===== config.mk =====
export PLATFORM = asap7
export DESIGN_NAME = pcm_frame_buffer
export DESIGN_NICKNAME = d
export VERILOG_FILES = /design/src/rtl/pcm_frame_buffer.sv
export SDC_FILE = /design/constraint.sdc
export NUM_CORES = 1
export LEC_CHECK = 0
export BUFFER_PORTS_ARGS = -buffer_cell BUFx2_ASAP7_75t_R
export CORE_AREA = 1 1 30.5 23.3
export CORNER = WC
export DETAILED_ROUTE_END_ITERATION = 7
export DIE_AREA = 0 0 31.5 24.3
export MAX_ROUTING_LAYER = M5
export PLACE_DENSITY_LB_ADDON = 0.25
export SLEW_MARGIN = 5
export SYNTH_ARGS = -nofsm -noshare
export SYNTH_HDL_FRONTEND = slang
export SYNTH_SLANG_ARGS = --single-unit

===== constraint.sdc =====
# times in ps, capacitances in fF
create_clock -name bit_clock_in -period 1111 [get_ports bit_clock_in]
set_input_delay 0 -clock bit_clock_in [delete_from_list [all_inputs] [get_ports bit_clock_in]]
set_output_delay 0 -clock bit_clock_in [all_outputs]
set_load 3 [all_outputs]

===== src/rtl/pcm_frame_buffer.sv =====
// Stereo sample FIFO between the tracker mixer and the DAC serializer.
// Stages one L/R pair per 32-bit DAC frame and counts frames that go out as silence.
module pcm_frame_buffer #(
  parameter  int DEPTH        = 16,
  parameter  int ALMOST_EMPTY = 4,
  localparam int AW           = $clog2(DEPTH),
  localparam int LW           = AW + 1
) (
  input  logic          bit_clock_in,
  input  logic          rst_active_low,
  input  logic [15:0]   sample_left,
  input  logic [15:0]   sample_right,
  input  logic          sample_valid,
  output logic          sample_ready,
  output logic [15:0]   pcm_data_left,
  output logic [15:0]   pcm_data_right,
  output logic          pcm_data_valid,
  output logic          frame_strobe,
  output logic [LW-1:0] fifo_level,
  output logic          almost_empty,
  output logic [15:0]   underrun_count,
  input  logic          underrun_clear
);

  logic [4:0]    frame_cnt;
  logic [AW-1:0] wr_ptr;
  logic [AW-1:0] rd_ptr;
  logic [31:0]   mem [DEPTH];
  logic          consume;
  logic          fifo_nonempty;
  logic          push;
  logic          pop;
  logic [LW-1:0] level_next;

  // The serializer loads the staged pair on the edge where frame_cnt==31.
  assign consume       = (frame_cnt == 5'd31);
  assign fifo_nonempty = (fifo_level != '0);
  assign push          = sample_valid && sample_ready;
  // Pop on a frame edge, or prefetch mid-frame into an empty staging register.
  // Uses the pre-edge level, so a same-edge push into an empty FIFO is not seen.
  assign pop           = fifo_nonempty && (consume || !pcm_data_valid);

  always_comb begin
    level_next = fifo_level;
    if (push && !pop) begin
      level_next = fifo_level + LW'(1);
    end else if (pop && !push) begin
      level_next = fifo_level - LW'(1);
    end
  end

  always_ff @(posedge bit_clock_in) begin
    if (push) begin
      mem[wr_ptr] <= {sample_left, sample_right};
    end
  end

  always_ff @(posedge bit_clock_in or negedge rst_active_low) begin
    if (!rst_active_low) begin
      frame_cnt    <= '0;
      frame_strobe <= 1'b0;
      wr_ptr       <= '0;
      rd_ptr       <= '0;
      fifo_level   <= '0;
      sample_ready <= 1'b1;
      almost_empty <= 1'b1;
    end else begin
      frame_cnt    <= frame_cnt + 5'd1;
      frame_strobe <= (frame_cnt == 5'd30);
      if (push) begin
        wr_ptr <= wr_ptr + AW'(1);
      end
      if (pop) begin
        rd_ptr <= rd_ptr + AW'(1);
      end
      fifo_level   <= level_next;
      sample_ready <= (level_next != LW'(DEPTH));
      almost_empty <= (level_next <= LW'(ALMOST_EMPTY));
    end
  end

  always_ff @(posedge bit_clock_in or negedge rst_active_low) begin
    if (!rst_active_low) begin
      pcm_data_left  <= '0;
      pcm_data_right <= '0;
      pcm_data_valid <= 1'b0;
    end else if (pop) begin
      {pcm_data_left, pcm_data_right} <= mem[rd_ptr];
      pcm_data_valid                  <= 1'b1;
    end else if (consume) begin
      pcm_data_left  <= '0;
      pcm_data_right <= '0;
      pcm_data_valid <= 1'b0;
    end
  end

  // A frame is silent when nothing valid was staged as the serializer loaded it.
  always_ff @(posedge bit_clock_in or negedge rst_active_low) begin
    if (!rst_active_low) begin
      underrun_count <= '0;
    end else if (underrun_clear) begin
      underrun_count <= '0;
    end else if (consume && !pcm_data_valid && (underrun_count != 16'hFFFF)) begin
      underrun_count <= underrun_count + 16'd1;
    end
  end

endmodule


===== asap7_excerpts/config.mk =====
# Excerpt of asap7/config.mk
# A value set with ?= is a default, which the design's own settings replace.
export DONT_USE_CELLS          = *x1p*_ASAP7* *xp*_ASAP7*
export DONT_USE_CELLS          += SDF* ICG*
export IO_PLACER_H             ?= M4
export IO_PLACER_V             ?= M5
export MIN_ROUTING_LAYER       ?= M2
export MIN_CLK_ROUTING_LAYER   ?= M4
export MAX_ROUTING_LAYER       ?= M7

===== asap7_excerpts/tech.lef =====
# Excerpt of asap7/lef/asap7_tech_1x_201209.lef
LAYER M2
  TYPE ROUTING ;
  DIRECTION HORIZONTAL ;
  WIDTH 0.018 ;
  PITCH 0.045 0.036 ;
END M2
LAYER M3
  TYPE ROUTING ;
  DIRECTION VERTICAL ;
  PITCH 0.036 ;
  WIDTH 0.018 ;
END M3
LAYER M4
  TYPE ROUTING ;
  DIRECTION HORIZONTAL ;
  PITCH 0.048 ;
  WIDTH 0.024 ;
END M4
LAYER M5
  TYPE ROUTING ;
  DIRECTION VERTICAL ;
  PITCH 0.048 ;
  WIDTH 0.024 ;
END M5
LAYER M6
  TYPE ROUTING ;
  DIRECTION HORIZONTAL ;
  PITCH 0.064 ;
  WIDTH 0.032 ;
END M6
LAYER M7
  TYPE ROUTING ;
  DIRECTION VERTICAL ;
  PITCH 0.064 ;
  WIDTH 0.032 ;
  TYPE ROUTING ;
  DIRECTION VERTICAL ;
END M7
# Excerpt of asap7/lef/asap7sc7p5t_28_R_1x_220121a.lef
SITE asap7sc7p5t
  CLASS CORE ;
  SIZE 0.054 BY 0.270 ;
END asap7sc7p5t

===== asap7_excerpts/setRC.tcl =====
# Excerpt of asap7/setRC.tcl
# Resistance in kohm and capacitance in fF, per um of wire. Final timing uses extracted values instead.
set_layer_rc -layer M2 -resistance 4.62311E-02 -capacitance 1.84542E-01
set_layer_rc -layer M3 -resistance 3.63251E-02 -capacitance 1.53955E-01
set_layer_rc -layer M4 -resistance 2.03083E-02 -capacitance 1.89434E-01
set_layer_rc -layer M5 -resistance 1.93005E-02 -capacitance 1.71593E-01
set_layer_rc -layer M6 -resistance 1.18619E-02 -capacitance 1.76146E-01
set_layer_rc -layer M7 -resistance 1.25311E-02 -capacitance 1.47030E-01
set_wire_rc -signal -resistance 3.23151E-02 -capacitance 1.73323E-01
set_wire_rc -clock -resistance 5.13971E-02 -capacitance 1.44549E-01

===== asap7_excerpts/cells.lib =====
/* Parts of the Liberty data used for synthesis and timing (excerpt, values as in the source).
   Cells: for some kinds of gate, the type with the most instances after synthesis of the first run.
   Some cells of the worst setup path after synthesis of the first run are included. Some of that
   path's arcs have their delay table, with only the index points near the path's slews and loads.
   Of an arc's conditions, only those that set its delay on the path are kept. All files have the
   units and conditions of the first. Other cells, attributes and tables are omitted. */
/* asap7/lib/NLDM/asap7sc7p5t_AO_RVT_SS_nldm_211120.lib.gz */
library (asap7sc7p5t_AO_RVT_SS_nldm_211120) {
  delay_model : table_lookup;
  capacitive_load_unit (1,ff);
  leakage_power_unit : "1pW";
  time_unit : "1ps";
  voltage_unit : "1V";
  nom_temperature : 100;
  nom_voltage : 0.63;
  operating_conditions (PVT_0P63V_100C) {
    process : 1;
    temperature : 100;
    voltage : 0.63;
  }
  lu_table_template (delay_template_7x7_x1) {
    variable_1 : input_net_transition;
    variable_2 : total_output_net_capacitance;
  }
  cell (AO21x1_ASAP7_75t_R) {
    area : 0.08748;
    leakage_power () {
      value : 1595.57;
    }
    pin (Y) {
      direction : output;
      function : "(A1 * A2) + (B)";
      max_capacitance : 46.08;
    }
    pin (A1) {
      direction : input;
      capacitance : 0.514506;
    }
    pin (A2) {
      direction : input;
      capacitance : 0.528252;
    }
    pin (B) {
      direction : input;
      capacitance : 0.529141;
    }
  }
  cell (AO31x2_ASAP7_75t_R) {
    area : 0.23328;
    pin (Y) {
      direction : output;
      function : "(A1 * A2 * A3) + (B)";
      max_capacitance : 92.16;
      timing () {
        related_pin : "B";
        timing_sense : positive_unate;
        timing_type : combinational;
        when : "(A1 * A2 * !A3)";
        cell_rise (delay_template_7x7_x1) {
          index_1 ("20, 40, 80");
          index_2 ("1.44, 2.88");
          values ( \
            "37.6238, 43.8042", \
            "44.8212, 51.1757", \
            "57.4569, 63.8249" \
          );
        }
      }
    }
    pin (A1) {
      direction : input;
      capacitance : 1.02485;
    }
    pin (A2) {
      direction : input;
      capacitance : 0.952211;
    }
    pin (A3) {
      direction : input;
      capacitance : 0.942882;
    }
    pin (B) {
      direction : input;
      capacitance : 0.85922;
    }
  }
}
/* asap7/lib/NLDM/asap7sc7p5t_INVBUF_RVT_SS_nldm_220122.lib.gz */
library (asap7sc7p5t_INVBUF_RVT_SS_nldm_211120) {
  cell (INVx1_ASAP7_75t_R) {
    area : 0.04374;
    leakage_power () {
      value : 707.158;
    }
    pin (Y) {
      direction : output;
      function : "!A";
      max_capacitance : 46.08;
    }
    pin (A) {
      direction : input;
      capacitance : 0.578766;
    }
  }
}
/* asap7/lib/NLDM/asap7sc7p5t_OA_RVT_SS_nldm_211120.lib.gz */
library (asap7sc7p5t_OA_RVT_SS_nldm_211120) {
  lu_table_template (delay_template_7x7_x1) {
    variable_1 : input_net_transition;
    variable_2 : total_output_net_capacitance;
  }
  cell (OA211x2_ASAP7_75t_R) {
    area : 0.11664;
    leakage_power () {
      value : 2244.72;
    }
    pin (Y) {
      direction : output;
      function : "(A1 * B * C) + (A2 * B * C)";
      max_capacitance : 92.16;
      timing () {
        related_pin : "C";
        timing_sense : positive_unate;
        timing_type : combinational;
        when : "(A1 * A2 * B)";
        cell_fall (delay_template_7x7_x1) {
          index_1 ("20, 40");
          index_2 ("1.44, 2.88");
          values ( \
            "60.2558, 66.5479", \
            "67.6786, 73.9354" \
          );
        }
      }
    }
    pin (A1) {
      direction : input;
      capacitance : 0.452518;
    }
    pin (A2) {
      direction : input;
      capacitance : 0.481403;
    }
    pin (B) {
      direction : input;
      capacitance : 0.364942;
    }
    pin (C) {
      direction : input;
      capacitance : 0.375156;
    }
  }
}
/* asap7/lib/NLDM/asap7sc7p5t_SEQ_RVT_SS_nldm_220123.lib */
library (asap7sc7p5t_SEQ_RVT_SS_nldm_220123) {
  lu_table_template (delay_template_7x7) {
    variable_1 : input_net_transition;
    variable_2 : total_output_net_capacitance;
  }
  cell (DFFASRHQNx1_ASAP7_75t_R) {
    area : 0.37908;
    pin (QN) {
      direction : output;
      function : "IQN";
      max_capacitance : 46.08;
      timing () {
        related_pin : "CLK";
        timing_sense : non_unate;
        timing_type : rising_edge;
        cell_fall (delay_template_7x7) {
          index_1 ("5, 10, 20");
          index_2 ("2.88, 5.76, 11.52");
          values ( \
            "103.894, 124.444, 157.11", \
            "105.75, 126.286, 158.988", \
            "109.433, 129.978, 162.66" \
          );
        }
      }
    }
    pin (CLK) {
      direction : input;
      capacitance : 0.433982;
    }
    pin (D) {
      direction : input;
      capacitance : 0.527811;
    }
    pin (RESETN) {
      direction : input;
      capacitance : 0.704025;
    }
    pin (SETN) {
      direction : input;
      capacitance : 1.02641;
    }
    ff (IQN,IQNN) {
      clear : "!SETN";
      clocked_on : "CLK";
      next_state : "!D";
      preset : "!RESETN";
    }
  }
  cell (DFFHQNx1_ASAP7_75t_R) {
    area : 0.2916;
    leakage_power () {
      value : 3148.24;
    }
    pin (QN) {
      direction : output;
      function : "IQN";
      max_capacitance : 46.08;
    }
    pin (CLK) {
      direction : input;
      capacitance : 0.446638;
    }
    pin (D) {
      direction : input;
      capacitance : 0.524726;
    }
    ff (IQN,IQNN) {
      clocked_on : "CLK";
      next_state : "!D";
    }
  }
}
/* asap7/lib/NLDM/asap7sc7p5t_SIMPLE_RVT_SS_nldm_211120.lib.gz */
library (asap7sc7p5t_SIMPLE_RVT_SS_nldm_211120) {
  lu_table_template (delay_template_7x7_x1) {
    variable_1 : input_net_transition;
    variable_2 : total_output_net_capacitance;
  }
  cell (AND5x2_ASAP7_75t_R) {
    area : 0.2916;
    pin (Y) {
      direction : output;
      function : "(A * B * C * D * E)";
      max_capacitance : 368.64;
      timing () {
        related_pin : "C";
        timing_sense : positive_unate;
        timing_type : combinational;
        cell_rise (delay_template_7x7_x1) {
          index_1 ("10, 20, 40");
          index_2 ("5.76, 11.52");
          values ( \
            "72.3468, 93.0266", \
            "74.7982, 95.4919", \
            "79.0701, 99.7352" \
          );
        }
      }
    }
    pin (A) {
      direction : input;
      capacitance : 0.930814;
    }
    pin (B) {
      direction : input;
      capacitance : 0.885103;
    }
    pin (C) {
      direction : input;
      capacitance : 0.912315;
    }
    pin (D) {
      direction : input;
      capacitance : 0.881985;
    }
    pin (E) {
      direction : input;
      capacitance : 0.86807;
    }
  }
  cell (NAND2x2_ASAP7_75t_R) {
    area : 0.1458;
    pin (Y) {
      direction : output;
      function : "(!A) + (!B)";
      max_capacitance : 92.16;
      timing () {
        related_pin : "B";
        timing_sense : negative_unate;
        timing_type : combinational;
        cell_rise (delay_template_7x7_x1) {
          index_1 ("20, 40, 80");
          index_2 ("1.44, 2.88, 5.76");
          values ( \
            "17.7064, 22.496, 32.0957", \
            "23.2688, 29.5775, 39.4848", \
            "31.0298, 39.5017, 52.8463" \
          );
        }
      }
    }
    pin (A) {
      direction : input;
      capacitance : 1.79122;
    }
    pin (B) {
      direction : input;
      capacitance : 1.91095;
    }
  }
  cell (NOR2x1_ASAP7_75t_R) {
    area : 0.08748;
    leakage_power () {
      value : 1352.53;
    }
    pin (Y) {
      direction : output;
      function : "(!A * !B)";
      max_capacitance : 46.08;
    }
    pin (A) {
      direction : input;
      capacitance : 0.940205;
    }
    pin (B) {
      direction : input;
      capacitance : 0.955654;
    }
  }
}

* After elaboration in Yosys (flattened, before gate mapping)
Memories as Yosys holds them, arrays and structs flattened.
Index checks and enable logic that the tools add are counted.
** Operators by class
- Add/subtract/negate cells :: 6
- $lt $le $gt $ge :: 1
- Equal/unequal tests :: 4
- Mux-type cells :: 11
- Reductions and logical operators :: 13
** Operators by type and width (number)
- 2-to-1 mux 16 bit :: 5
- adder 16 x 1 -> 16 bit (second input constant) :: 1
- inequality test 16 bit (second input constant) :: 1
- adder 5 x 1 -> 5 bit (second input constant) :: 2
- equality test 5 bit (second input constant) :: 2
- 2-to-1 mux 5 bit :: 2
- adder 4 x 1 -> 4 bit (second input constant) :: 2
- logical AND 1 bit :: 6
- <= comparator 5 x 3 -> 1 bit (second input constant) :: 1
- inequality test 5 bit (second input constant) :: 1
- nonzero test 5 bit :: 1
- subtractor 5 x 1 -> 5 bit (second input constant) :: 1
- 2-to-1 mux 1 bit :: 4
- nonzero test 2 bit :: 2
- logical NOT 1 bit :: 3
- logical OR 1 bit :: 1
** Storage, ports and cells
- Register bits :: 70
- Bits in writable memories :: 512
- Input port bits :: 36
- Output and inout bits :: 57
- Logic and storage cells :: 47
- Memories kept :: 1
** Memories
- mem :: words 16, width 32, read ports 1, clocked after Yosys merged registers in 0, wr ports 1, line 28 : logic [31:0] mem [DEPTH];

* Depth between registers and ports, before layout
Gate-level depths: netlist of the first run.
- Word-level depth :: 7
- Gate-level depth with buffers :: 9
- Gate-level depth less buffers :: 7

* Worst setup path after synthesis of the first run
OpenSTA, ideal clock, no wires.
- Path type :: reg2reg
- From :: register frame_cnt[0]
- To :: register almost_empty
- Setup time :: 11.2 ps
- Data arrival time :: 494.3 ps
- Required time :: 1099.8 ps
- Setup slack :: 605.5 ps
- Cell stages (with the launch flop) :: 8
- Buffers on the path :: 1
- Clock period less this slack :: 505.5 ps
- Cell sequence :: DFFASRHQNx1 -> OR5x2 -> NAND2x2 -> AND5x2 -> AO31x2 -> XNOR2x2 -> OA211x2 -> BUFx2
** Between the ends
- Cells in the longest elaborated chain, start to end :: 7
- Elaborated cells on any way between the ends :: 9
- Those cells by class :: order compare: 1; eq/ne: 1; mux: 2; reduce/logical: 5
** Ends and longest elaborated chain
- from (decl) :: line 25 : logic [4:0] frame_cnt;
- from (signal assigned) :: line 68 : frame_cnt <= frame_cnt + 5'd1;
- equality test 5 bit * :: line 36 : assign consume = (frame_cnt == 5'd31);
- logical OR 1 bit * :: line 41 : assign pop = fifo_nonempty && (consume || !pcm_data_valid);
- logical AND 1 bit * :: line 41
- logical AND 1 bit / logical NOT 1 bit (equally long branches) :: line 47, 45
- 2-to-1 mux 5 bit / logical AND 1 bit (equally long branches) :: line 47, 45
- 2-to-1 mux 5 bit * :: line 45 : if (push && !pop) begin
- <= comparator 5 x 3 -> 1 bit * :: line 78 : almost_empty <= (level_next <= LW'(ALMOST_EMPTY));
- to (signal assigned) :: line 78
- to (decl) :: line 20 : output logic almost_empty,
Mark *: on every way between the ends. The rest lies on a longest branch, timed or not.
A chain may end at the register's enable or synchronous reset.

* Worst setup path in the final report of the first run
- From :: register rd_ptr[0]
- To :: register pcm_data_left[10]
** Between the ends
- Cells in the longest elaborated chain, start to end :: 2
** Ends and longest elaborated chain
- from (decl) :: line 27 : logic [AW-1:0] rd_ptr;
- from (signal assigned) :: line 74 : rd_ptr <= rd_ptr + AW'(1);
- memory (16 x 32 bit)
- 2-to-1 mux 16 bit :: line 87 : end else if (pop) begin
- to (signal assigned) :: line 88 : {pcm_data_left, pcm_data_right} <= mem[rd_ptr];
- to (decl) :: line 15 : output logic [15:0] pcm_data_left,
Every way passes these cells.

* Use of the excerpt's cells after synthesis of the first run
** Instances and area
- AO21x1 :: number 577, total area 50.476 um^2
- NOR2x1 :: number 518, total area 45.315 um^2
- DFFHQNx1 :: number 512, total area 149.299 um^2
- INVx1 :: number 356, total area 15.571 um^2
- OA211x2 :: number 258, total area 30.093 um^2
- DFFASRHQNx1 :: number 70, total area 26.536 um^2
- AND5x2 :: number 1, total area 0.292 um^2
- AO31x2 :: number 1, total area 0.233 um^2
- NAND2x2 :: number 1, total area 0.146 um^2
- other types (26) :: number 773, total area 68.716 um^2
- all cells :: number 3067, total area 386.676 um^2

* Cell delays on the worst setup path before layout of the first run
OpenSTA, ideal clock, no wires.
** Start of the path
- Path type :: reg2reg
- Clock arrival at the launching flip-flop :: 0.0 ps
** Arcs
- DFFASRHQNx1 :: timing arc CLK to QN, edges rise to fall, input slew 0.0 ps, fanout 6, load capacitance 3.81 fF, arc delay 108.7 ps, output arrival 108.7 ps
- OR5x2 :: timing arc D to Y, edges fall to fall, input slew 68.8 ps, fanout 6, load capacitance 4.77 fF, arc delay 112.5 ps, output arrival 221.2 ps
- NAND2x2 :: timing arc B to Y, edges fall to rise, input slew 51.5 ps, fanout 4, load capacitance 2.83 fF, arc delay 32.2 ps, output arrival 253.4 ps
- AND5x2 :: timing arc C to Y, edges rise to rise, input slew 36.9 ps, fanout 1, load capacitance 0.86 fF, arc delay 60.8 ps, output arrival 314.3 ps
- AO31x2 :: timing arc B to Y, edges rise to rise, input slew 22.6 ps, fanout 1, load capacitance 0.86 fF, arc delay 36.1 ps, output arrival 350.3 ps
- XNOR2x2 :: timing arc B to Y, edges rise to fall, input slew 16.7 ps, fanout 2, load capacitance 2.01 fF, arc delay 57.2 ps, output arrival 407.5 ps
- OA211x2 :: timing arc C to Y, edges fall to fall, input slew 22.1 ps, fanout 1, load capacitance 0.51 fF, arc delay 57.0 ps, output arrival 464.4 ps
- BUFx2 :: timing arc A to Y, edges fall to fall, input slew 19.7 ps, fanout 1, load capacitance 0.52 fF, arc delay 29.9 ps, output arrival 494.3 ps
** At the end point
- Data arrival time :: 494.3 ps
- Required time :: 1099.8 ps
- Setup slack :: 605.5 ps

==> flow_metrics.env, run 1 <==
export IMPL_status="completed"
export IMPL_drtIter0Drc=833
export IMPL_start_util_pct=59.34
export IMPL_ys_ff_latch=582
export IMPL_setup_tns_ps=0
export IMPL_synthXorXnorAreaFrac_pct=0.6674
export IMPL_grt_pass1_wl_mm=12.73
export IMPL_ys_seq_area_share_pct=45.47
export IMPL_hold_viol=0
export IMPL_finalCriticalPeriod_ps=681.5
export IMPL_dp_slack_ps=460.4
export IMPL_power_mw=2.400
export IMPL_path_clk_slew_ps=28
export IMPL_tightestPinTransition_ps=303.3
export IMPL_whs_ps=3.897
export IMPL_avgRoutedWirePerCell_um=2.419
export IMPL_cts_path_max_buffers=3
export IMPL_fin_crit_sh_pct=61.34
export IMPL_cts_setup_buffers=0
export IMPL_synth_comb_area_leader="compound AO/OA/AOI/OAI gates"
export IMPL_h_tree_depth=1
export IMPL_portBuffers=92
export IMPL_yosys_area_share_simple_pct=22.10
export IMPL_syn_to_final_growth_pct=6.885
export IMPL_r2r_slack_ps=430
export IMPL_dieArea_um2=765.5
export IMPL_crit_path_start="rd_ptr[0]"
export IMPL_endpoint_kind="register"
export IMPL_clk_latency_ps=151
export IMPL_synth_top_cell_by_area="DFFHQNx1"
export IMPL_ys_flop_type="DFFHQNx1"
export IMPL_clock_sinks=582
export IMPL_drt_vias_per_instance=7.720
export IMPL_rsz0062_at_grt="no"
export IMPL_p_leak_nw=4430
export IMPL_track_usage_pct=16.64
export IMPL_power_density_nw_per_um2=5808
export IMPL_die_h_um=24.30
export IMPL_reg2reg_from="rd_ptr[0]"
export IMPL_vdd_drop_max_mv=2.619
export IMPL_cts_tree="done"
export IMPL_min_path_type="input pin to register"
export IMPL_synth_area_um2=386.7
export IMPL_min_from="sample_right[15]"
export IMPL_ys_warn_count=1
export IMPL_yosys_top_cells_area="DFFHQNx1 39%, AO21x1 13%, NOR2x1 12%"
export IMPL_dp_hpwl_mm=4.754
export IMPL_synth_top_area_share_pct=38.61
export IMPL_cts_buffers=31
export IMPL_first_pass_iters=4
export IMPL_async_flop_share_pct=12.03
export IMPL_via_count=26560
export IMPL_io_pins=93
export IMPL_cp_start_kind="register"
export IMPL_synthAdderAreaFrac_pct=0
export IMPL_drive_gt1_share_pct=23.74
export IMPL_num_antenna_cells=0
export IMPL_finalMaxSlewViolations=0
export IMPL_worstPathArrival_ps=790
export IMPL_final_antenna_net_count=0
export IMPL_grt_pass1_vias=23360
export IMPL_setup_ws_ps=429.5
export IMPL_setup_violations=0
export IMPL_instances_no_fill=3441
export IMPL_grt_ovfl_total=0
export IMPL_relSlewSlack_pct=5.219
export IMPL_synth_compound_area_share_pct=22.66
export IMPL_grt_max_degree=89
export IMPL_dp_cells=3214
export IMPL_skew_ps=19.20
export IMPL_max_freq_mhz=1467
export IMPL_critical_path_class="register to register"
export IMPL_die_x_um=31.50
export IMPL_core_area_um2=651.6
export IMPL_drt_wl_total_mm=8.324
export IMPL_crit_path_max_fanout=79
export IMPL_cts_root_buf="BUFx8"
export IMPL_required_ps=1219
export IMPL_cap_violations=0
export IMPL_synth_cells=3067
export IMPL_gp_congestion=0.6259
export IMPL_synth_cell_type_count=35
export IMPL_drcViolationCount=0
export IMPL_row_count=82
export IMPL_avgSynthCellArea_um2=0.1261
export IMPL_nets=3247
flip-flops by register name, summed over array words and instances, names as in the netlist:
signal / flops
rd_ptr: 4
almost_empty: 1
fifo_level: 5
wr_ptr: 4
pcm_data_valid: 1
underrun_count: 16
frame_cnt: 5
frame_strobe: 1
pcm_data_right: 16
pcm_data_left: 16
mem: 512
sample_ready: 1
cells in the mapped netlist, types with 2 or more instances:
cell type and number:
OA21x2 4, OA211x2 258, XOR2x2 4, AND4x1 8
BUFx3 30, DFFHQNx1 512, INVx2 2, AND2x2 86
AOI21x1 3, DFFASRHQNx1 70, OAI21x1 8, INVx3 2
BUFx2 229, NOR2x1 518, XNOR2x2 11, AND3x1 16
OR4x1 39, AO21x1 577, INVx1 356, NAND2x1 237
OR5x1 5, OA33x2 32, OR3x1 45, OR2x2 4
critical path, stage by stage (launching register included):
cell and delay [ps]:
DFFASRHQNx1 164, INVx4 116, BUFx5 130, OA211x2 63, OA33x2 41, INVx1 13, OR4x1 57, NAND2x1 22
path summary, 6_finish.rpt:
path,endpoint,depth (start not counted)
worst max register to register,pcm_data_left[10],7
worst min register to register,pcm_data_left[13],2
worst max-delay path,pcm_data_left[10],7
min in group asynchronous,underrun_count[1],8
max in group asynchronous,sample_ready,7
worst min-delay path,mem[11][15],5
layer usage:
metal / up-vias / routed length (um) / GRT usage [%]
M3: 1647 / 3836 / 25.19
M6: 0 / 0 / -
M1: 10250 / - / -
M4: 138 / 993 / 2.713
M7: - / 0 / -
M2: 14530 / 3367 / 33.11
M5: 0 / 127 / 1.235
layout by cell type (no fill, tap or decap), types with 70 or more instances in the layout:
| cell type | n |
|---|---|
| AND2x2 | 86 |
| NOR2x1 | 518 |
| OA211x2 | 258 |
| BUFx2 | 279 |
| DFFASRHQNx1 | 70 |
| TIEHIx1 | 70 |
| NAND2x1 | 237 |
| INVx1 | 355 |
| AO21x1 | 576 |
| DFFHQNx1 | 512 |
what timing repair did:
item	4_1_cts	5_1_grt
endpoints found under the hold margin	573	0
hold buffers	170	0
endpoints found under the setup margin	0	0
kinds of logic after synthesis:
kind of cell | count (synthesis)
other | 1
AOI/OAI and AO/OA | 886
and+or+nand+nor | 963
buffers and inverters | 619
xor gates and xnor gates | 16
DFF | 582
final cells by class:
cell class,count,area (um2)
Multi-Input combinational cell,1865,175.7
Clock buffer,51,13.49
Sequential cell,582,175.8
Tie cell,70,3.062
Inverter,360,15.88
Timing Repair Buffer,301,22.92
Fill cell,3389,238.3
Clock inverter,6,0.4520
Tap cell,206,6.007
where the power goes:
| part | internal (mW) | switching, mW | total [mW] |
|---|---|---|---|
| clock | 0.202 | 0.167 | 0.369 |
| combinational | 0.532 | 0.373 | 0.907 |
| sequential | 0.936 | 0.186 | 1.12 |
through the flow:
stage	utilization (%)	instance area, um2
global route	63.43	413.3
floorplan	-	389.7
global placement	59.37	386.8
detailed placement	59.37	386.8
finish	63.43	413.3
CTS	63.43	413.3
Note: power is estimated with default switching activity, not from simulation.
==> run 2, diff against run 1 <==
Settings changed: CORE_AREA 1 1 30.5 23.3 to 1 1 31.5 24.1, DIE_AREA 0 0 31.5 24.3 to 0 0 32.5 25.1.
Clock period 1111 ps to 560 ps, I/O delays scaled along.
==> flow_metrics.env, run 2 (synthesis gave the netlist of run 1 again) <==
export IMPL_cp_start_kind="register"
export IMPL_finalMaxSlewViolations=0
export IMPL_status="completed"
export IMPL_clk_latency_ps=153
export IMPL_skew_ps=20.22
export IMPL_power_density_nw_per_um2=11350
export IMPL_critPathBufInv=3
export IMPL_layout_commonest_cell="AO21x1"
export IMPL_min_path_type="input pin to register"
export IMPL_drcViolationCount=0
export IMPL_clock_sinks=582
export IMPL_wirelength_m2_mm=3.312
export IMPL_die_h_um=25.10
export IMPL_gp_congestion=0.6015
export IMPL_r2r_slack_ps=29
export IMPL_dp_slack_ps=27.30
export IMPL_worst_path_stages=7
export IMPL_start_util_pct=55.32
export IMPL_reg2reg_from="sample_ready"
export IMPL_fin_crit_sh_pct=94.85
export IMPL_cts_path_max_buffers=3
export IMPL_largest_register_ffs=512
export IMPL_num_antenna_cells=0
export IMPL_row_count=85
export IMPL_cp_top_family="simple AND/OR/NAND/NOR gates"
export IMPL_critical_path_class="register to register"
export IMPL_drt_vias_per_instance=7.543
export IMPL_m3WireLength_mm=3.778
export IMPL_final_cell_mix="576 x AO21x1, 518 x NOR2x1, 512 x DFFHQNx1"
export IMPL_grt_max_degree=104
export IMPL_h_tree_depth=1
export IMPL_nFillCells=3472
export IMPL_worst_r2r_endpoint="mem[8][27]"
export IMPL_drt_wl_total_mm=8.112
export IMPL_first_pass_iters=7
export IMPL_tightestPinTransition_ps=235.1
export IMPL_rsz0062_at_grt="no"
export IMPL_wl_m4_um=893
export IMPL_relSlewSlack_pct=26.54
export IMPL_setup_ws_ps=28.84
export IMPL_cts_tree="done"
export IMPL_r2r_cells=7
export IMPL_cpPeakStageDelay_ps=140
export IMPL_place_area_um2=392.4
export IMPL_dp_hpwl_mm=4.966
export IMPL_grt_pass1_wl_mm=12.57
export IMPL_core_area_um2=699.0
export IMPL_nets=3308
export IMPL_io_pins=93
export IMPL_setup_tns_ps=0
export IMPL_portBuffers=92
export IMPL_drtIter0Drc=695
export IMPL_via_count=26470
export IMPL_largest_register="mem"
export IMPL_p_leak_nw=4652
export IMPL_max_freq_mhz=1883
export IMPL_grt_ovfl_total=0
export IMPL_dieArea_um2=815.8
export IMPL_setup_violations=0
export IMPL_post_route_cell_area_um2=420.4
export IMPL_power_mw=4.770
export IMPL_avgRoutedWirePerCell_um=2.312
export IMPL_cts_buffers=31
export IMPL_die_x_um=32.50
export IMPL_crit_end="mem[8][27]"
export IMPL_cpMostUsedCell="BUFx2"
export IMPL_worstPathArrival_ps=674
export IMPL_cap_violations=0
export IMPL_whs_ps=15.46
export IMPL_vdd_drop_max_mv=4.534
export IMPL_grt_pass1_vias=23480
export IMPL_required_ps=703
export IMPL_cts_root_buf="BUFx8"
export IMPL_crit_chain="INVx1, AND2x2, AND4x1, BUFx2, NOR2x1, AO21x1, BUFx2"
export IMPL_finalCriticalPeriod_ps=531.2
export IMPL_syn_to_final_growth_pct=8.729
export IMPL_track_usage_pct=15.13
export IMPL_crit_path_start="sample_ready"
export IMPL_crit_path_max_fanout=15
export IMPL_drive_gt1_share_pct=25.15
export IMPL_endpoint_kind="register"
export IMPL_hold_viol=0
export IMPL_slowest_stage="AND4x1"
export IMPL_final_antenna_net_count=0
export IMPL_path_clk_slew_ps=28
-- run 2: cell count changes in the layout (fill, tap and decap cells not counted) --
cell    delta
BUFx6f    +30
BUFx2     +26
BUFx3     +10
BUFx5      -5
BUFx10     -1
BUFx24     +1
BUFx4f     -1
BUFx8      +1
INVx3      -1
INVx8      +1
-- run 2: through the flow --
step | utilization (%) | instances
after floorplan | - | 3136
after global placement | 56.14 | 3267
after detailed placement | 56.14 | 3267
after CTS | 60.09 | 3504
after global routing | 60.15 | 3509
final | 60.15 | 3509
-- run 2: area by class of cell --
class | count | area, um2 | share of cell area [%]
Clock buffer | 51 | 13.78 | 3.277
Clock inverter | 6 | 0.5249 | 0.1248
Inverter | 360 | 15.88 | 3.777
Multi-Input combinational cell | 1865 | 175.7 | 41.78
Sequential cell | 582 | 175.8 | 41.82
Tap cell | 213 | 6.211 | 1.477
Tie cell | 70 | 3.062 | 0.7283
Timing Repair Buffer | 362 | 29.48 | 7.012
-- run 2: metal layers --
| layer | vias to the layer above | share of wire, % | global-route usage (%) |
|---|---|---|---|
| M5 | 0 | 1.6 | 1.250 |
| M7 | - | 0 | - |
| M1 | 10370 | - | - |
| M3 | 1482 | 47 | 22.79 |
| M4 | 133 | 11 | 2.295 |
| M2 | 14480 | 41 | 30.35 |
| M6 | 0 | 0 | - |
-- run 2: worst min path at each step --
| stage | from | end | slack, ps | cells after the start |
|---|---|---|---|---|
| after floorplan | rst_active_low | almost_empty | -43 | 0 |
| after global placement | underrun_clear | underrun_count[15] | 17 | 2 |
| after detailed placement | underrun_clear | underrun_count[15] | 18 | 2 |
| after CTS | sample_left[11] | mem[1][27] | 12 | 6 |
| after global routing | sample_left[11] | mem[1][27] | 11 | 6 |
| final | sample_left[13] | mem[8][29] | 15 | 6 |
-- run 2: report_power, final --
part           switching, mW  internal [mW]  leakage, nW
logic                  0.739           1.07         2580
clock network          0.331          0.412          304
registers              0.359           1.86         1770
total                   1.43           3.34         4650
-- run 2: worst register-to-register path, delay by kind of cell, from the launching register on --
family	cells	stage delay (ps)
AO/OA/AOI/OAI	1	36
AND/OR/NAND/NOR	3	241
flip-flops	1	87
buffers and inverters	3	158
-- run 2: timing repair --
item	CTS	global route
hold buffers	180	0
endpoints found under the hold margin	580	0
setup buffers	0	5
endpoints found under the setup margin	0	1
==> run 3, diff against run 2 <==
Settings changed: ABC_AREA from default to 1, CORE_AREA 1 1 31.5 24.1 to 1 1 31.3 23.9, DIE_AREA 0 0 32.5 25.1 to 0 0 32.3 24.9.
==> flow_metrics.env, run 3 <==
export IMPL_status="completed"
export IMPL_die_h_um=24.90
export IMPL_via_count=26410
export IMPL_drcViolationCount=0
export IMPL_crit_path_max_fanout=16
export IMPL_async_flop_share_pct=12.03
export IMPL_synth_top_area_share_pct=39.19
export IMPL_io_pins=93
export IMPL_grt_pass1_vias=24230
export IMPL_avgRoutedWirePerCell_um=2.480
export IMPL_synth_area_um2=380.9
export IMPL_final_cell_mix="1125 x AO21x1, 536 x NOR2x1, 512 x DFFHQNx1"
export IMPL_place_area_um2=385.2
export IMPL_track_usage_pct=15.78
export IMPL_hold_viol=0
export IMPL_tightestPinTransition_ps=243.9
export IMPL_reg2reg_from="sample_ready"
export IMPL_h_tree_depth=1
export IMPL_synth_top_cell_by_area="DFFHQNx1"
export IMPL_largest_register="mem"
export IMPL_multiInputGateArea_um2=181.6
export IMPL_nets=3129
export IMPL_avgSynthCellArea_um2=0.1308
export IMPL_cts_setup_buffers=0
export IMPL_grt_ovfl_total=0
export IMPL_worst_r2r_endpoint="mem[11][20]"
export IMPL_drtIter0Drc=626
export IMPL_cts_buffers=30
export IMPL_crit_end="mem[11][20]"
export IMPL_endpoint_kind="register"
export IMPL_regArea_um2=175.8
export IMPL_drive_gt1_share_pct=14.54
export IMPL_dp_cells=3096
export IMPL_gp_congestion=0.5978
export IMPL_post_route_cell_area_um2=411.2
export IMPL_r2r_slack_ps=21
export IMPL_yosysMostFrequentCell="AO21x1"
export IMPL_ys_ff_latch=582
export IMPL_crit_path_start="sample_ready"
export IMPL_synth_cell_type_count=36
export IMPL_setup_tns_ps=0
export IMPL_r2r_cells=8
export IMPL_die_x_um=32.30
export IMPL_layout_commonest_cell="AO21x1"
export IMPL_portBuffers=92
export IMPL_rsz0062_at_grt="no"
export IMPL_critical_path_class="register to register"
export IMPL_netlist_top_cells_count="1125 x AO21x1, 536 x NOR2x1, 512 x DFFHQNx1"
export IMPL_row_count=84
export IMPL_grt_max_degree=86
export IMPL_ys_seq_area_share_pct=46.16
export IMPL_dieArea_um2=804.3
export IMPL_clock_sinks=582
export IMPL_dp_hpwl_mm=4.639
export IMPL_min_from="sample_valid"
export IMPL_start_util_pct=55.54
export IMPL_max_freq_mhz=1855
export IMPL_num_antenna_cells=0
export IMPL_ys_flop_type="DFFHQNx1"
export IMPL_cts_path_max_buffers=3
export IMPL_final_antenna_net_count=0
export IMPL_yosys_top_cells_area="DFFHQNx1 39%, AO21x1 26%, NOR2x1 12%"
export IMPL_synth_cells=2912
export IMPL_ys_warn_count=1
export IMPL_path_clk_slew_ps=26
export IMPL_largest_register_ffs=512
export IMPL_clk_latency_ps=150
export IMPL_nFillCells=3394
export IMPL_grt_pass1_wl_mm=12.78
export IMPL_required_ps=694
export IMPL_cts_hold_buf=175
export IMPL_cts_root_buf="BUFx8"
export IMPL_syn_to_final_growth_pct=7.934
export IMPL_cp_start_kind="register"
export IMPL_worstPathArrival_ps=673
export IMPL_finalMaxSlewViolations=0
export IMPL_drt_vias_per_instance=7.938
export IMPL_skew_ps=17.88
export IMPL_power_mw=4.351
export IMPL_setup_violations=0
export IMPL_core_area_um2=685.8
export IMPL_hold_depth=7
export IMPL_power_density_nw_per_um2=10580
export IMPL_cap_violations=0
export IMPL_relSlewSlack_pct=23.77
export IMPL_drt_wl_total_mm=8.252
export IMPL_fin_crit_sh_pct=96.27
export IMPL_instances_no_fill=3327
export IMPL_p_leak_nw=4671
export IMPL_vdd_drop_max_mv=3.924
export IMPL_finalCriticalPeriod_ps=539.1
export IMPL_min_path_type="input pin to register"
export IMPL_first_pass_iters=4
export IMPL_cts_tree="done"
-- run 3: changes by cell type in the layout (fill, tap and decap cells not counted), sizes merged, moves of 27 or more --
cell / change
AO21: +548
OA211: -258
OR3: -42
AND3: +50
AOI21: +31
AND2: -73
OAI21: +65
OA33: -32
INV: -270
NAND2: -176
OR4: -39
BUF: -27
-- run 3: report_power, final --
part / switching, mW / internal [mW] / total (mW)
combinational: 0.622 / 0.824 / 1.45
sequential: 0.341 / 1.86 / 2.20
clock: 0.331 / 0.368 / 0.699
-- run 3: cells by family after synthesis --
kind of cell / count (synthesis) / synth area share [%]
AOI/OAI and AO/OA: 1263 / 30.26
and+or+nand+nor: 705 / 16.83
DFF: 582 / 46.16
buffers and inverters: 347 / 6.154
xor gates and xnor gates: 14 / 0.5894
other: 1 / 0.01148
-- run 3: worst min-delay path by stage --
| stage | slack [ps] | endpoint |
|---|---|---|
| floorplan | -43 | almost_empty |
| global placement | 42 | underrun_count[5] |
| detailed placement | 43 | underrun_count[5] |
| CTS | 0.03 | fifo_level[1] |
| global route | 5 | fifo_level[1] |
| finish | 6 | fifo_level[1] |
-- run 3: metrics by stage --
stage	utilization, %	hold slack, ps	setup slack (ps)
floorplan	-	-42.84	71.49
global placement	56.17	41.97	62.08
detailed placement	56.17	42.63	50.98
CTS	59.94	0.02634	28.53
global route	59.95	4.615	6.558
finish	59.95	6.375	20.88
-- run 3: routing by layer --
metal / up-vias / global-route usage [%] / routed length, um
M1: 10080 / - / -
M2: 14660 / 30.47 / 3287
M3: 1544 / 25.46 / 4050
M4: 123 / 1.588 / 790
M5: 0 / 1.213 / 124
M6: 0 / - / 0
M7: - / - / 0
-- run 3: area by class of cell --
class	instances	area share, %
multi-input cells	1982	44.17
flip-flops and latches	582	42.76
repair buffers	340	6.638
clock buffers	46	2.972
well taps	211	1.496
inverters	87	1.018
tie cells	70	0.7447
clock inverters	9	0.1950
-- run 3: worst max-delay path: stages (launching register included) --
cell         delay [ps]
DFFASRHQNx1         108
INVx4                18
AND2x6               41
AND3x1               67
AND3x1              120
BUFx6f               72
NOR2x1               22
AO21x1               35
BUFx2                29
